===== src/rtl/rpc_dram_responder_pkg.sv =====
// Shared types for the RPC DRAM link: command opcodes and responder FSM states.
package rpc_ctrl_pkg;

  // Fixed burst geometry: a 256-bit word moves as 2 mask beats + 16 data beats.
  localparam int RpcMaskBeats = 2;
  localparam int RpcDataBeats = 16;

  typedef enum logic [3:0] {
    OP_ACT = 4'd1,
    OP_WR  = 4'd2,
    OP_RD  = 4'd3,
    OP_PRE = 4'd4,
    OP_REF = 4'd5,
    OP_MRS = 4'd6
  } rpc_op_e;

  typedef enum logic [2:0] {
    IDLE,
    CMD1,
    WR_WAIT,
    WR_MASK,
    WR_DATA,
    RD_WAIT,
    RD_DATA
  } rpc_resp_state_e;

endpackage


===== src/rtl/rpc_bank_tracker.sv =====
// Per-bank open flag and open-row register, with a single query port.
module rpc_bank_tracker #(
  parameter int  NumBanks = 4,
  parameter int  RowWidth = 10,
  localparam int BankW    = $clog2(NumBanks)
) (
  input  logic                clk_i,
  input  logic                rst_ni,
  input  logic                i_act,
  input  logic                i_pre,
  input  logic [BankW-1:0]    i_bank,
  input  logic [RowWidth-1:0] i_row,
  output logic                o_open,
  output logic [RowWidth-1:0] o_row,
  output logic                o_any_open
);

  logic [NumBanks-1:0]               r_open;
  logic [NumBanks-1:0][RowWidth-1:0] r_row;

  // ACT opens (or re-opens with a new row); PRE closes. Closing a closed bank is harmless.
  always_ff @(posedge clk_i or negedge rst_ni) begin
    if (!rst_ni) begin
      r_open <= '0;
      r_row  <= '0;
    end else if (i_act) begin
      r_open[i_bank] <= 1'b1;
      r_row[i_bank]  <= i_row;
    end else if (i_pre) begin
      r_open[i_bank] <= 1'b0;
    end
  end

  assign o_open     = r_open[i_bank];
  assign o_row      = r_row[i_bank];
  assign o_any_open = |r_open;

endmodule


===== src/rtl/rpc_dram_responder.sv =====
// Device side of the RPC DRAM link: decodes two-word commands, tracks open rows and
// serves masked write / latency-timed read bursts against a 16-bit SRAM port.
module rpc_dram_responder
  import rpc_ctrl_pkg::*;
#(
  parameter int  NumBanks  = 4,
  parameter int  RowWidth  = 10,
  parameter int  ColWidth  = 10,
  parameter int  DefaultRL = 4,
  parameter int  DefaultWL = 2,
  localparam int BankW     = $clog2(NumBanks),
  localparam int AddrW     = BankW + RowWidth + ColWidth + 4
) (
  input  logic             clk_i,
  input  logic             rst_ni,
  input  logic             rpc_cs_ni,
  input  logic             rpc_stb_i,
  input  logic [15:0]      phy_db_i,
  output logic [15:0]      phy_db_o,
  output logic             phy_db_oe_o,
  output logic             phy_dqs_o,
  output logic             phy_dqs_oe_o,
  output logic             mem_req_o,
  output logic             mem_we_o,
  output logic [AddrW-1:0] mem_addr_o,
  output logic [15:0]      mem_wdata_o,
  output logic [1:0]       mem_be_o,
  input  logic [15:0]      mem_rdata_i,
  output logic             busy_o,
  output logic             err_o
);

  rpc_resp_state_e r_state, w_nxt_state;

  logic [15:0]          r_w0;
  logic [BankW-1:0]     r_bank;
  logic [RowWidth-1:0]  r_row;
  logic [ColWidth-1:0]  r_col;
  logic [5:0]           r_len, r_word;
  logic [3:0]           r_beat, r_lat, r_rl, r_wl;
  logic [31:0]          r_mask;

  logic [3:0]           w_op;
  logic [BankW-1:0]     w_cmd_bank;
  logic                 w_bank_open, w_any_open;
  logic [RowWidth-1:0]  w_open_row;
  logic                 w_act, w_pre, w_err, w_abort, w_last_beat, w_last_word;
  logic                 w_req, w_we, w_db_oe, w_dqs_oe, w_dqs;
  logic [1:0]           w_be;
  logic [15:0]          w_wdata;
  logic [ColWidth-1:0]  w_addr_col;
  logic [3:0]           w_addr_beat;
  logic [1:0]           w_beat_mask;
  logic [3:0]           w_mrs_rl, w_mrs_wl;

  assign w_op        = r_w0[15:12];
  assign w_cmd_bank  = r_w0[10 +: BankW];
  assign w_last_beat = (r_beat == 4'hF);
  assign w_last_word = (r_word == r_len);
  assign w_beat_mask = r_mask[{r_beat, 1'b0} +: 2];
  assign w_abort     = rpc_cs_ni && (r_state != IDLE) && (r_state != CMD1);
  // Out-of-range latencies are pulled to the nearest legal value so the counters never wrap.
  assign w_mrs_rl    = (phy_db_i[7:4] < 4'd2) ? 4'd2 : phy_db_i[7:4];
  assign w_mrs_wl    = (phy_db_i[3:0] == 4'd0) ? 4'd1 : phy_db_i[3:0];

  rpc_bank_tracker #(.NumBanks(NumBanks), .RowWidth(RowWidth)) u_banks (
    .clk_i      (clk_i),
    .rst_ni     (rst_ni),
    .i_act      (w_act),
    .i_pre      (w_pre),
    .i_bank     (w_cmd_bank),
    .i_row      (r_w0[RowWidth-1:0]),
    .o_open     (w_bank_open),
    .o_row      (w_open_row),
    .o_any_open (w_any_open)
  );

  // FSM state register.
  always_ff @(posedge clk_i or negedge rst_ni) begin
    if (!rst_ni) r_state <= IDLE;
    else         r_state <= w_nxt_state;
  end

  // Next state plus all link/SRAM outputs; a cs_n abort overrides everything at the end.
  always_comb begin
    w_nxt_state = r_state;
    w_act       = 1'b0;
    w_pre       = 1'b0;
    w_err       = 1'b0;
    w_req       = 1'b0;
    w_we        = 1'b0;
    w_be        = 2'b00;
    w_wdata     = '0;
    w_addr_col  = r_col;
    w_addr_beat = r_beat;
    w_db_oe     = 1'b0;
    w_dqs_oe    = 1'b0;
    w_dqs       = 1'b0;
    case (r_state)
      IDLE: if (!rpc_cs_ni && rpc_stb_i) w_nxt_state = CMD1;
      CMD1: begin
        w_nxt_state = IDLE;
        case (w_op)
          OP_ACT: begin w_act = 1'b1; w_err = w_bank_open; end
          OP_PRE: w_pre = 1'b1;
          OP_REF: w_err = w_any_open;
          OP_MRS: w_err = 1'b0;
          OP_WR:  if (w_bank_open) w_nxt_state = (r_wl == 4'd1) ? WR_MASK : WR_WAIT;
                  else             w_err = 1'b1;
          OP_RD:  if (w_bank_open) w_nxt_state = RD_WAIT;
                  else             w_err = 1'b1;
          default: w_err = 1'b1;
        endcase
      end
      WR_WAIT: if (r_lat == 4'd0) w_nxt_state = WR_MASK;
      WR_MASK: if (r_beat[0]) w_nxt_state = WR_DATA;
      WR_DATA: begin
        w_req   = 1'b1;
        w_we    = 1'b1;
        w_wdata = phy_db_i;
        w_be    = ~w_beat_mask;
        if (w_last_beat) w_nxt_state = w_last_word ? IDLE : WR_MASK;
      end
      RD_WAIT: if (r_lat == 4'd0) begin
        // Preamble cycle: DQS enabled low, SRAM fetch for beat 0 in flight.
        w_dqs_oe    = 1'b1;
        w_req       = 1'b1;
        w_addr_beat = 4'd0;
        w_nxt_state = RD_DATA;
      end
      RD_DATA: begin
        w_db_oe  = 1'b1;
        w_dqs_oe = 1'b1;
        w_dqs    = ~r_beat[0];
        if (w_last_beat && w_last_word) begin
          w_nxt_state = IDLE;
        end else begin
          // Prefetch the next beat, rolling into the next column at a word boundary.
          w_req       = 1'b1;
          w_addr_col  = w_last_beat ? r_col + 1'b1 : r_col;
          w_addr_beat = r_beat + 4'd1;
        end
      end
      default: w_nxt_state = IDLE;
    endcase
    if (w_abort) begin
      w_nxt_state = IDLE;
      w_err       = 1'b1;
      w_req       = 1'b0;
      w_we        = 1'b0;
      w_be        = 2'b00;
      w_wdata     = '0;
      w_db_oe     = 1'b0;
      w_dqs_oe    = 1'b0;
      w_dqs       = 1'b0;
    end
  end

  // Command capture, burst counters, write mask and mode registers.
  always_ff @(posedge clk_i or negedge rst_ni) begin
    if (!rst_ni) begin
      r_w0   <= '0;
      r_bank <= '0;
      r_row  <= '0;
      r_col  <= '0;
      r_len  <= '0;
      r_word <= '0;
      r_beat <= '0;
      r_lat  <= '0;
      r_mask <= '0;
      r_rl   <= 4'(DefaultRL);
      r_wl   <= 4'(DefaultWL);
    end else begin
      case (r_state)
        IDLE: if (!rpc_cs_ni && rpc_stb_i) r_w0 <= phy_db_i;
        CMD1: begin
          r_col  <= phy_db_i[6 +: ColWidth];
          r_len  <= phy_db_i[5:0];
          r_word <= '0;
          r_beat <= '0;
          r_bank <= w_cmd_bank;
          r_row  <= w_open_row;
          // Remaining wait cycles after CMD1 before the preamble / first mask beat.
          if (w_op == OP_RD) r_lat <= r_rl - 4'd2;
          else               r_lat <= (r_wl >= 4'd2) ? r_wl - 4'd2 : 4'd0;
          if (w_op == OP_MRS) begin
            r_rl <= w_mrs_rl;
            r_wl <= w_mrs_wl;
          end
        end
        WR_WAIT, RD_WAIT: if (r_lat != 4'd0) r_lat <= r_lat - 4'd1;
        WR_MASK: begin
          if (r_beat[0]) r_mask[31:16] <= phy_db_i;
          else           r_mask[15:0]  <= phy_db_i;
          r_beat <= r_beat[0] ? 4'd0 : 4'd1;
        end
        WR_DATA, RD_DATA: begin
          r_beat <= r_beat + 4'd1;
          if (w_last_beat && !w_last_word) begin
            r_col  <= r_col + 1'b1;
            r_word <= r_word + 6'd1;
          end
        end
        default: r_beat <= r_beat;
      endcase
    end
  end

  assign phy_db_o     = w_db_oe ? mem_rdata_i : '0;
  assign phy_db_oe_o  = w_db_oe;
  assign phy_dqs_o    = w_dqs;
  assign phy_dqs_oe_o = w_dqs_oe;
  assign mem_req_o    = w_req;
  assign mem_we_o     = w_we;
  assign mem_addr_o   = w_req ? {r_bank, r_row, w_addr_col, w_addr_beat} : '0;
  assign mem_wdata_o  = w_wdata;
  assign mem_be_o     = w_be;
  assign busy_o       = (r_state != IDLE);
  assign err_o        = w_err;

endmodule

===== config.mk =====
export PLATFORM = asap7
export DESIGN_NAME = rpc_dram_responder
export DESIGN_NICKNAME = d
export VERILOG_FILES = /design/src/rtl/rpc_dram_responder_pkg.sv /design/src/rtl/rpc_bank_tracker.sv /design/src/rtl/rpc_dram_responder.sv
export SDC_FILE = /design/constraint.sdc
export NUM_CORES = 1
export LEC_CHECK = 0
export BUFFER_PORTS_ARGS = -buffer_cell BUFx3_ASAP7_75t_R
export CAP_MARGIN = 20
export CORE_MARGIN = 2
export CORE_UTILIZATION = 50
export CORNER = TC
export CTS_BUF_LIST = BUFx16f_ASAP7_75t_R
export CTS_CLUSTER_SIZE = 20
export DETAILED_ROUTE_END_ITERATION = 8
export PLACE_DENSITY = 0.81
export SLEW_MARGIN = 40
export SYNTH_ARGS = -nofsm -noshare
export SYNTH_HDL_FRONTEND = slang
export SYNTH_HIERARCHICAL = 1
export SYNTH_MINIMUM_KEEP_SIZE = 0
export SYNTH_SLANG_ARGS = --single-unit
export TNS_END_PERCENT = 50

===== constraint.sdc =====
# times in ps, capacitances in fF
create_clock -name clk_i -period 415 [get_ports clk_i]
set_clock_uncertainty 10 [all_clocks]
set_input_delay 103.75 -clock clk_i [delete_from_list [all_inputs] [get_ports clk_i]]
set_output_delay 103.75 -clock clk_i [all_outputs]
set_load 10 [all_outputs]

# After elaboration in Yosys (flattened, before gate mapping)
# Cells that the tools add are included.
# totals
input_bits	36
out_inout_bits	67
reg_bits	145
# classes
muxes	68
bitwise	5
n_reduce_logical	29
shift	1
n_eq_ne	24
n_lt_le_gt_ge	4
n_addsub	6
# op_table
cell	count
10-bit two-way mux	6
16-bit two-way mux	3
40-bit bitwise mux	1
4-bit two-way mux	9
32-bit by 6-bit indexed part select with 2-bit output	1
26-bit two-way mux	1
3-bit two-way mux	8
1-bit two-way mux	21
3-bit one-hot mux with 7 select lines	1
10-bit binary-select mux with 2-bit select	1
10-bit demux with 2-bit select	1
10-bit one-hot mux with 2 select lines	1
3-bit != test (second input constant)	6
4-bit one-hot mux with 2 select lines	2
4-bit by 3-bit equality test with 1-bit output (second input constant)	3
4-bit one-hot mux with 3 select lines	1
6-bit one-hot mux with 2 select lines	1
2-bit AND reduction	6
10-bit by 1-bit adder with 10-bit output (second input constant)	1
3-bit equality test (second input constant)	3
4-bit by 1-bit equality test with 1-bit output (second input constant)	2
4-bit by 2-bit equality test with 1-bit output (second input constant)	2
4-bit logical NOT	2
2-bit two-way mux	4
other kinds (35)	50

# Longest topological paths before layout
# Gate-level depths: netlist of the first run.
# depth
depth_word	8
depth_mapped	11

# Cells and area by module
# The synthesis of the first run kept the hierarchy.
# modules_own_cells
module	area_each_um2	cells_per_inst	n_inst
rpc_dram_responder	90.644	670	1
rpc_bank_tracker	34.540	243	1

# Least setup slack after synthesis of the first run
# OpenSTA, ideal clock, no wires.
# synth_path
path_kind	register to output
from	reg r_w0[11]
to	out err_o
stages_incl_launch_ff	12
slack_ps	-21.1
t_required_ps	301.2
t_arrival_ps	322.3
n_path_buf	2
cell_sequence	DFFASRHQNx1 INVx1 BUFx6f BUFx3 NOR2x1 AO21x1 AO21x1 OR3x1 OAI21x1 AO221x1 AO21x1 NAND2x1
# synth_between
elab_chain_len	6
# synth_rtl
element	line_no	rtl
start, declared	rpc_dram_responder.sv:35	logic [15:0] r_w0;
start signal, assigned	rpc_dram_responder.sv:175	IDLE: if (!rpc_cs_ni && rpc_stb_i) r_w0 <= phy_db_i;
1-bit binary-select mux with 2-bit select *	rpc_bank_tracker.sv:34	assign o_open = r_open[i_bank];
1-bit two-way mux (implied by the code) *	rpc_bank_tracker.sv:34	
named net w_bank_open	rpc_dram_responder.sv:45	logic w_bank_open, w_any_open;
1-bit two-way mux	rpc_dram_responder.sv:108, rpc_dram_responder.sv:110	
1-bit one-hot mux with 4 select lines *	rpc_dram_responder.sv:103	case (w_op)
1-bit two-way mux *	rpc_dram_responder.sv:99	case (r_state)
1-bit two-way mux *	rpc_dram_responder.sv:146	if (w_abort) begin
end, declared	rpc_dram_responder.sv:30	output logic err_o
# The timed path passes the listed nets; every way through them passes the cells marked *. The select of a mux whose other input is x is not followed.

# Worst setup path after layout of the first run
# Same ends and word-level chain as after synthesis.

==> results of run 1 <==
report_power, final:
group / switching (mW) / internal (mW)
Combinational: 0.621 / 0.564
Sequential: 0.147 / 0.618
Clock: 0.193 / 0.293
Total: 0.961 / 1.48
layer usage:
metal  GRT usage  wire length [um]
M2         0.200               943
M3         0.193              1590
M4        0.0191               365
M5        0.0242               101
M6             0                 0
M7             0                 0
worst paths after layout:
path	startpoint	to	slack (ps)	cells past startpoint
max in group asynchronous	rst_ni	r_col[1]$_DFFE_PN0P_	236	2
min reg2reg	u_banks/r_open[2]$_DFFE_PN0P_	u_banks/r_open[2]$_DFFE_PN0P_	53	1
max reg2reg	r_state[2]$_DFFE_PN0P_	r_rl[1]$_DFFE_PN0P_	35	7
min	rst_ni	u_banks/r_row[31]$_DFFE_PN0P_	53	1
min in group clk_i	u_banks/r_open[2]$_DFFE_PN0P_	u_banks/r_open[2]$_DFFE_PN0P_	53	1
max	r_w0[11]$_DFFE_PN0P_	err_o	-56	10
cells in the mapped netlist, drive strengths merged (5+ instances only):
cell | count | share of area
BUF | 67 | 0.046
AOI22 | 7 | 0.0082
AND3 | 47 | 0.035
NAND2 | 53 | 0.038
AND4 | 26 | 0.021
OA21 | 33 | 0.027
NOR2 | 84 | 0.059
DFFASRHQN | 145 | 0.44
AO221 | 5 | 0.0058
AND2 | 50 | 0.036
AOI21 | 27 | 0.025
OR3 | 31 | 0.022
INV | 85 | 0.031
OA211 | 35 | 0.033
AO21 | 150 | 0.11
OAI21 | 23 | 0.021
AO22 | 5 | 0.0052
OR2 | 7 | 0.0049
XOR2 | 8 | 0.010
XNOR2 | 5 | 0.0064
timing repair:
item | in CTS | in global routing
hold buffers | 0 | 0
setup buffers | 21 | 7
resized for setup | 98 | 34
gates cloned | 3 | 4
pin swaps | 18 | 13
setup endpoints to repair | 46 | 64
stage by stage:
stage | cells | setup TNS [ps] | hold WS [ps] | power, mW | util
6_report | 1326 | -1310 | 52.8 | 2.44 | 0.640
3_5_place_dp | 1262 | 0 | 53.2 | 1.87 | 0.581
2_1_floorplan | 1056 | -144 | 49.4 | 1.72 | -
4_1_cts | 1317 | -1283 | 52.5 | 2.41 | 0.632
3_3_place_gp | 1262 | 0 | 52.3 | 1.86 | 0.581
5_1_grt | 1326 | -1673 | 52.0 | 2.51 | 0.640
registers in the layout, indices dropped and copies added (netlist names):
register and flops:
r_word 6, r_mask 32, r_w0 16, r_len 6
u_banks/r_open 4, r_rl 4, r_lat 4, r_beat 4
r_bank 2, u_banks/r_row 40, r_state 3, r_wl 4
r_col 10, r_row 10
logic make-up after synthesis:
kind of cell,Yosys count
other cells,2
buf+inv,152
xor+xnor,13
flops,145
compound gates,291
simple gates,310
layout make-up:
cell class	instances	area [um^2]
Fill cell	1126	88.8
Multi-Input combinational cell	614	61.8
Sequential cell	145	55.0
Timing Repair Buffer	189	21.0
Tie cell	145	6.34
Clock buffer	17	5.45
Inverter	85	3.92
Tap cell	116	3.38
Clock inverter	14	1.14
Timing Repair inverter	1	0.0875
worst max-delay path, delay by kind of cell, from the launching register on:
family / cells / cell delay (ps)
compound gates: 5 / 126
buf+inv: 2 / 46
flops: 1 / 64
simple gates: 3 / 57
==> flow_summary.ini, run 1 <==
[outcome]
status = finished, violations left
violations = negative setup slack

[detailed_routing]
ant_nets = 0
drc = 0
wl_per_cell_um = 2.26
routed_wl_um = 3000
vias_per_cell = 7.36
drtIter0Drc = 255
dr_total_vias = 9764
dr.pass1.iters = 5

[placed_design]
gp_congestion = 0.570
dpl.hpwl_um = 2010
placed_cell_area_um2 = 144
post-place-ws_ps = 3.62
port_buffers = 102

[timing]
worstMarginPinSlew_ps = 142
fin_ws_ps = -56.0
period_share = 1.13
relSlewSlack = 0.556
setup_viol = 30
min_period_ps = 471
rsz0062_at_grt = yes
drv_slew = 0
max_freq_mhz = 2120
hold_viol = 0

[global_route]
grt_pass1_vias = 8571
grt_max_degree = 50
grtUsageTotal = 0.0899
grt_overflow_total = 0
grt_pass1_wl_um = 4550

[clock_tree]
numCtsBuffers = 17
clk_pin_slew_worst_paths_ps = 11
htreeDepth = 4
clockRootBuffer = BUFx16f
tritoncts = done
clock_latency_ps = 61
clkSinkCount = 145
clock_path_buffers = 2

[synthesis]
ys_seq_area_frac = 0.439
async_reset_ff_frac = 1.00
synth_comb_area_leader = compound AO/OA/AOI/OAI gates
synth_seq_cells = 145
synth_compound_area_frac = 0.239
synth_ff_type = DFFASRHQNx1
synth_area_um2 = 125
syn_area_per_cell_um2 = 0.137
synth_cell_types = 43
syn_inst = 913
synthSimpleGateAreaFrac = 0.228
synth_xor_xnor_area_share = 0.0168
ys.warnings.count = 33
synth-adder-area-share = 0

[power]
peakVddDrop_uv = 6710
leakage_nw = 140
p_per_area_nw_per_um2 = 15400

[final_layout]
diodes = 0
drive_above_1_share = 0.327
final_cell_mix = DFFASRHQNx1, TIEHIx1, AO21x1
stdcell_area_um2 = 158
area_delta_synth_final_pct = 26.3
fin_nets = 1234

[job]
drv_cap = 0

[worst_setup_path]
crit_slowest_cell = DFFASRHQNx1
crit_type = register to output port
critical-path-top-cell-by-count = AO21x1
arrival_ps = 357
crit_required_ps = 301
slowest_delay_ps = 64
worstPathMaxFanout = 6
worst_setup_path_end_kind = output port
crit_chain = INVx2 > NAND2x1 > OA211x2 > AO21x1 > OR3x1 > OAI21x1 > AO221x1 > AO21x1 > NAND2x2 > BUFx6f
startpoint_type = register

[die]
die_h_um = 19.8
core_um2 = 247
rows = 58
num_io_pins = 103
start_util = 0.507
dieArea_um2 = 393
die-width_um = 19.8

[hold_path]
hp-class = input pin to async pin
Power figures use the tool's default switching activity.
==> run 2: changes to the inputs <==
Settings changed: BUFFER_PORTS_ARGS -buffer_cell BUFx3_ASAP7_75t_R to default, DONT_BUFFER_PORTS from default to 1, PLACE_DENSITY 0.81 to 0.78, SKIP_CTS_REPAIR_TIMING from default to 1.
==> flow_summary.ini, run 2 (synthesis results as in run 1) <==
[outcome]
status = finished, violations left
violations = negative setup slack

[global_route]
use_m3 = 0.173
grt_use_m2 = 0.190
grt_pass1_vias = 7785
grt_overflow_total = 0
m4_usage = 0.0219
grt-busiest-layer = M2
grtUsageTotal = 0.0835
grt_max_degree = 146
grt_pass1_wl_um = 4220

[placed_design]
placed_cell_area_um2 = 139
numPlacedInstances = 1189
gp_congestion = 0.582
dpl.hpwl_um = 1920
port_buffers = 0

[timing]
worstMarginPinSlew_ps = 149
rsz0062_at_grt = yes
hold_viol = 0
relSlewSlack = 0.534
setup_viol = 45
period_share = 1.11
max_freq_mhz = 2170
drv_slew = 0
fin_ws_ps = -45.3
min_period_ps = 460
setup_tns_ps = -1424

[worst_setup_path]
r2r-start = r_beat[1]$_DFFE_PN0P_
startpoint_type = register
reg2reg_setup_slack_ps = 42
slowest_delay_ps = 68
crit_type = register to output port
crit_slowest_cell = DFFASRHQNx1
arrival_ps = 347
reg2regPathDepth = 7
crit_chain = XOR2x1 > AO221x1 > NOR3x2 > AO21x1 > AND2x4 > BUFx12f > NOR2x1 > BUFx6f
crit_buf_inv = 2
worstPathMaxFanout = 12
worst_setup_path_end_kind = output port
cp_top_family = flip-flops
r2r-end = r_word[5]$_DFFE_PN0P_
crit_required_ps = 301

[final_layout]
reg_top3 = u_banks/r_row: 40 flops, r_mask: 32 flops, r_w0: 16 flops
area_delta_synth_final_pct = 19.1
fin_nets = 1153
stdcell_area_um2 = 149
drive_above_1_share = 0.267
fin_util = 0.604
final_cell_count_no_fill = 1245
largest_reg_flops = 40
diodes = 0
final_cell_mix = DFFASRHQNx1, TIEHIx1, AO21x1
largest_register = u_banks/r_row

[clock_tree]
clkSinkCount = 145
clk_pin_slew_worst_paths_ps = 12
clockRootBuffer = BUFx16f
tritoncts = done
htreeDepth = 4
clock_path_buffers = 2
clock_latency_ps = 61
numCtsBuffers = 17

[detailed_routing]
drc = 0
vias_per_cell = 7.38
dr_total_vias = 9184
drtIter0Drc = 267
ant_nets = 0
routed_wl_um = 2800
wl_per_cell_um = 2.25
dr.pass1.iters = 4

[job]
drv_cap = 0

[die]
num_io_pins = 103
core_um2 = 247
die-width_um = 19.8
dieArea_um2 = 393
rows = 58
start_util = 0.507
die_h_um = 19.8

[power]
leakage_nw = 122
p_per_area_nw_per_um2 = 15800
power_mw = 2.36
peakVddDrop_uv = 6570

[hold_path]
hp-class = input pin to async pin
[run 2: power by group]
part / leakage [nW] / internal (mW) / switching [mW]
Combinational: 88.9 / 0.521 / 0.586
Sequential: 23.2 / 0.618 / 0.148
Clock: 9.96 / 0.294 / 0.195
[run 2: cell type report]
class | count | area [um^2]
Fill cell | 1200 | 97.8
Multi-Input combinational cell | 615 | 61.2
Sequential cell | 145 | 55.0
Timing Repair Buffer | 108 | 12.6
Tie cell | 145 | 6.34
Clock buffer | 17 | 5.45
Inverter | 85 | 3.88
Tap cell | 116 | 3.38
Clock inverter | 14 | 1.34
[run 2: how the worst max path moves through the flow]
| stage | startpoint | end | slack [ps] | depth (start not counted) |
|---|---|---|---|---|
| 2_1_floorplan | r_word[0]$_DFFE_PN0P_ | mem_addr_o[15] | -9 | 7 |
| 3_3_place_gp | r_len[1]$_DFFE_PN0P_ | mem_addr_o[10] | 18 | 7 |
| 3_5_place_dp | r_len[0]$_DFFE_PN0P_ | mem_addr_o[13] | 13 | 7 |
| 4_1_cts | r_len[0]$_DFFE_PN0P_ | mem_addr_o[13] | -51 | 7 |
| 5_1_grt | r_w0[11]$_DFFE_PN0P_ | err_o | -56 | 9 |
| 6_report | r_len[0]$_DFFE_PN0P_ | mem_addr_o[22] | -45 | 8 |
[run 2: routing by layer]
metal	wire length [um]	share of wire
M7	0	0
M6	2	0.00071
M5	90	0.032
M4	303	0.11
M3	1460	0.52
M2	943	0.34
[run 2: stage by stage]
step           setup WS [ps]  hold WS [ps]
4_1_cts                -51.5          15.0
5_1_grt                -56.3          6.75
6_report               -45.3          9.38
2_1_floorplan          -9.03          49.4
3_3_place_gp            17.7          52.5
3_5_place_dp            13.4          53.4
==> run 3: changes to the inputs <==
Settings changed: CORE_UTILIZATION 50 to 35, PLACE_DENSITY 0.78 to 0.61.
==> flow_summary.ini, run 3 (synthesis results as in run 1) <==
[outcome]
status = finished, violations left
violations = negative setup slack

[worst_setup_path]
worstPathMaxFanout = 5
arrival_ps = 348
reg2regPathDepth = 7
r2r-start = r_w0[11]$_DFFE_PN0P_
r2r-end = r_row[0]$_DFFE_PN0P_
startpoint_type = register
crit_required_ps = 301
crit_type = register to output port
reg2reg_setup_slack_ps = 49
worst_setup_path_end_kind = output port

[placed_design]
placed_cell_area_um2 = 139
port_buffers = 0
dpl.hpwl_um = 2060
gp_congestion = 0.558

[clock_tree]
htreeDepth = 4
tritoncts = done
clkSinkCount = 145
clock_latency_ps = 62
clock_path_buffers = 2
clockRootBuffer = BUFx16f
clk_pin_slew_worst_paths_ps = 12
numCtsBuffers = 17

[final_layout]
fillers = 1729
drive_above_1_share = 0.260
reg_top3 = u_banks/r_row: 40 flops, r_mask: 32 flops, r_w0: 16 flops
final_cell_mix = DFFASRHQNx1, TIEHIx1, AO21x1
stdcell_area_um2 = 149
area_delta_synth_final_pct = 19.2
diodes = 0
fin_nets = 1144
largest_reg_flops = 40
largest_register = u_banks/r_row

[timing]
drv_slew = 0
holdWs_ps = 9.49
max_freq_mhz = 2160
relSlewSlack = 0.491
period_share = 1.11
fin_ws_ps = -47.1
rsz0062_at_grt = yes
hold_viol = 0
worstMarginPinSlew_ps = 163
setup_viol = 41
min_period_ps = 462

[die]
die_h_um = 22.9
dieArea_um2 = 525
start_util = 0.357
rows = 69
num_io_pins = 103
die-width_um = 22.9
core_um2 = 351

[global_route]
grt_pass1_vias = 7908
grt_max_degree = 146
grt_pass1_wl_um = 4480
grtUsageTotal = 0.0668
grt_overflow_total = 0

[detailed_routing]
ant_nets = 0
dr.pass1.iters = 4
dr_total_vias = 9174
routed_wl_um = 2980
drtIter0Drc = 150
vias_per_cell = 7.29
drc = 0
wl_per_cell_um = 2.37

[power]
p_per_area_nw_per_um2 = 15800
peakVddDrop_uv = 4760
leakage_nw = 120
power_mw = 2.36

[job]
drv_cap = 0

[hold_path]
hp-class = input pin to async pin
run 3: cell count changes in the layout (fill, tap and decap cells not counted), sizes merged:
cell	previous run	this run
CKINVDC	1	3
BUF	125	117
INV	98	97
NAND2	54	53
run 3: layout make-up:
| type | count | area [um^2] | area share |
|---|---|---|---|
| Tie cell | 145 | 6.34 | 0.0425 |
| Multi-Input combinational cell | 614 | 61.1 | 0.409 |
| Tap cell | 138 | 4.02 | 0.0270 |
| Clock inverter | 15 | 1.97 | 0.0132 |
| Timing Repair Buffer | 100 | 11.5 | 0.0773 |
| Sequential cell | 145 | 55.0 | 0.368 |
| Clock buffer | 17 | 5.45 | 0.0365 |
| Inverter | 85 | 3.86 | 0.0259 |
run 3: metrics by stage:
stage / cells / TNS, ps / util / setup slack (ps)
after detailed placement: 1211 / 0 / 0.397 / 9.05
after CTS: 1243 / -1475 / 0.418 / -56.7
after global routing: 1259 / -1722 / 0.425 / -57.1
final: 1259 / -1220 / 0.425 / -47.1
after global placement: 1211 / 0 / 0.397 / 11.2
after floorplan: 1056 / -144 / - / -9.03
run 3: power by group:
part           internal (mW)  switching (mW)
Sequential             0.618           0.145
Combinational          0.512           0.585
Clock                  0.297           0.206
Total                   1.43           0.936
run 3: worst max-delay path by stage:
| stage | start | to | slack [ps] | depth (start not counted) |
|---|---|---|---|---|
| after detailed placement | r_len[1]$_DFFE_PN0P_ | mem_addr_o[8] | 9 | 7 |
| after global routing | r_word[0]$_DFFE_PN0P_ | mem_addr_o[13] | -57 | 7 |
| final | r_w0[11]$_DFFE_PN0P_ | err_o | -47 | 9 |
| after global placement | r_len[1]$_DFFE_PN0P_ | mem_addr_o[8] | 11 | 7 |
| after floorplan | r_word[0]$_DFFE_PN0P_ | mem_addr_o[15] | -9 | 7 |
| after CTS | r_len[1]$_DFFE_PN0P_ | mem_addr_o[8] | -57 | 7 |
run 3: worst max-delay path: stages (launching register included):
cell and delay [ps]:
DFFASRHQNx1 66, INVx2 21, NAND2x1 10, OA211x2 35
AO21x1 28, OR3x1 34, OAI21x1 9, AO221x1 30
AO21x1 25, NAND2x2 24
run 3: layer usage:
metal / up-vias / GRT usage / routed length (um)
M1: 3349 / - / -
M2: 5128 / 0.151 / 1090
M3: 579 / 0.137 / 1510
M4: 118 / 0.0172 / 277
M5: 0 / 0.0196 / 106
M6: 0 / 0 / 0
M7: - / 0 / 0
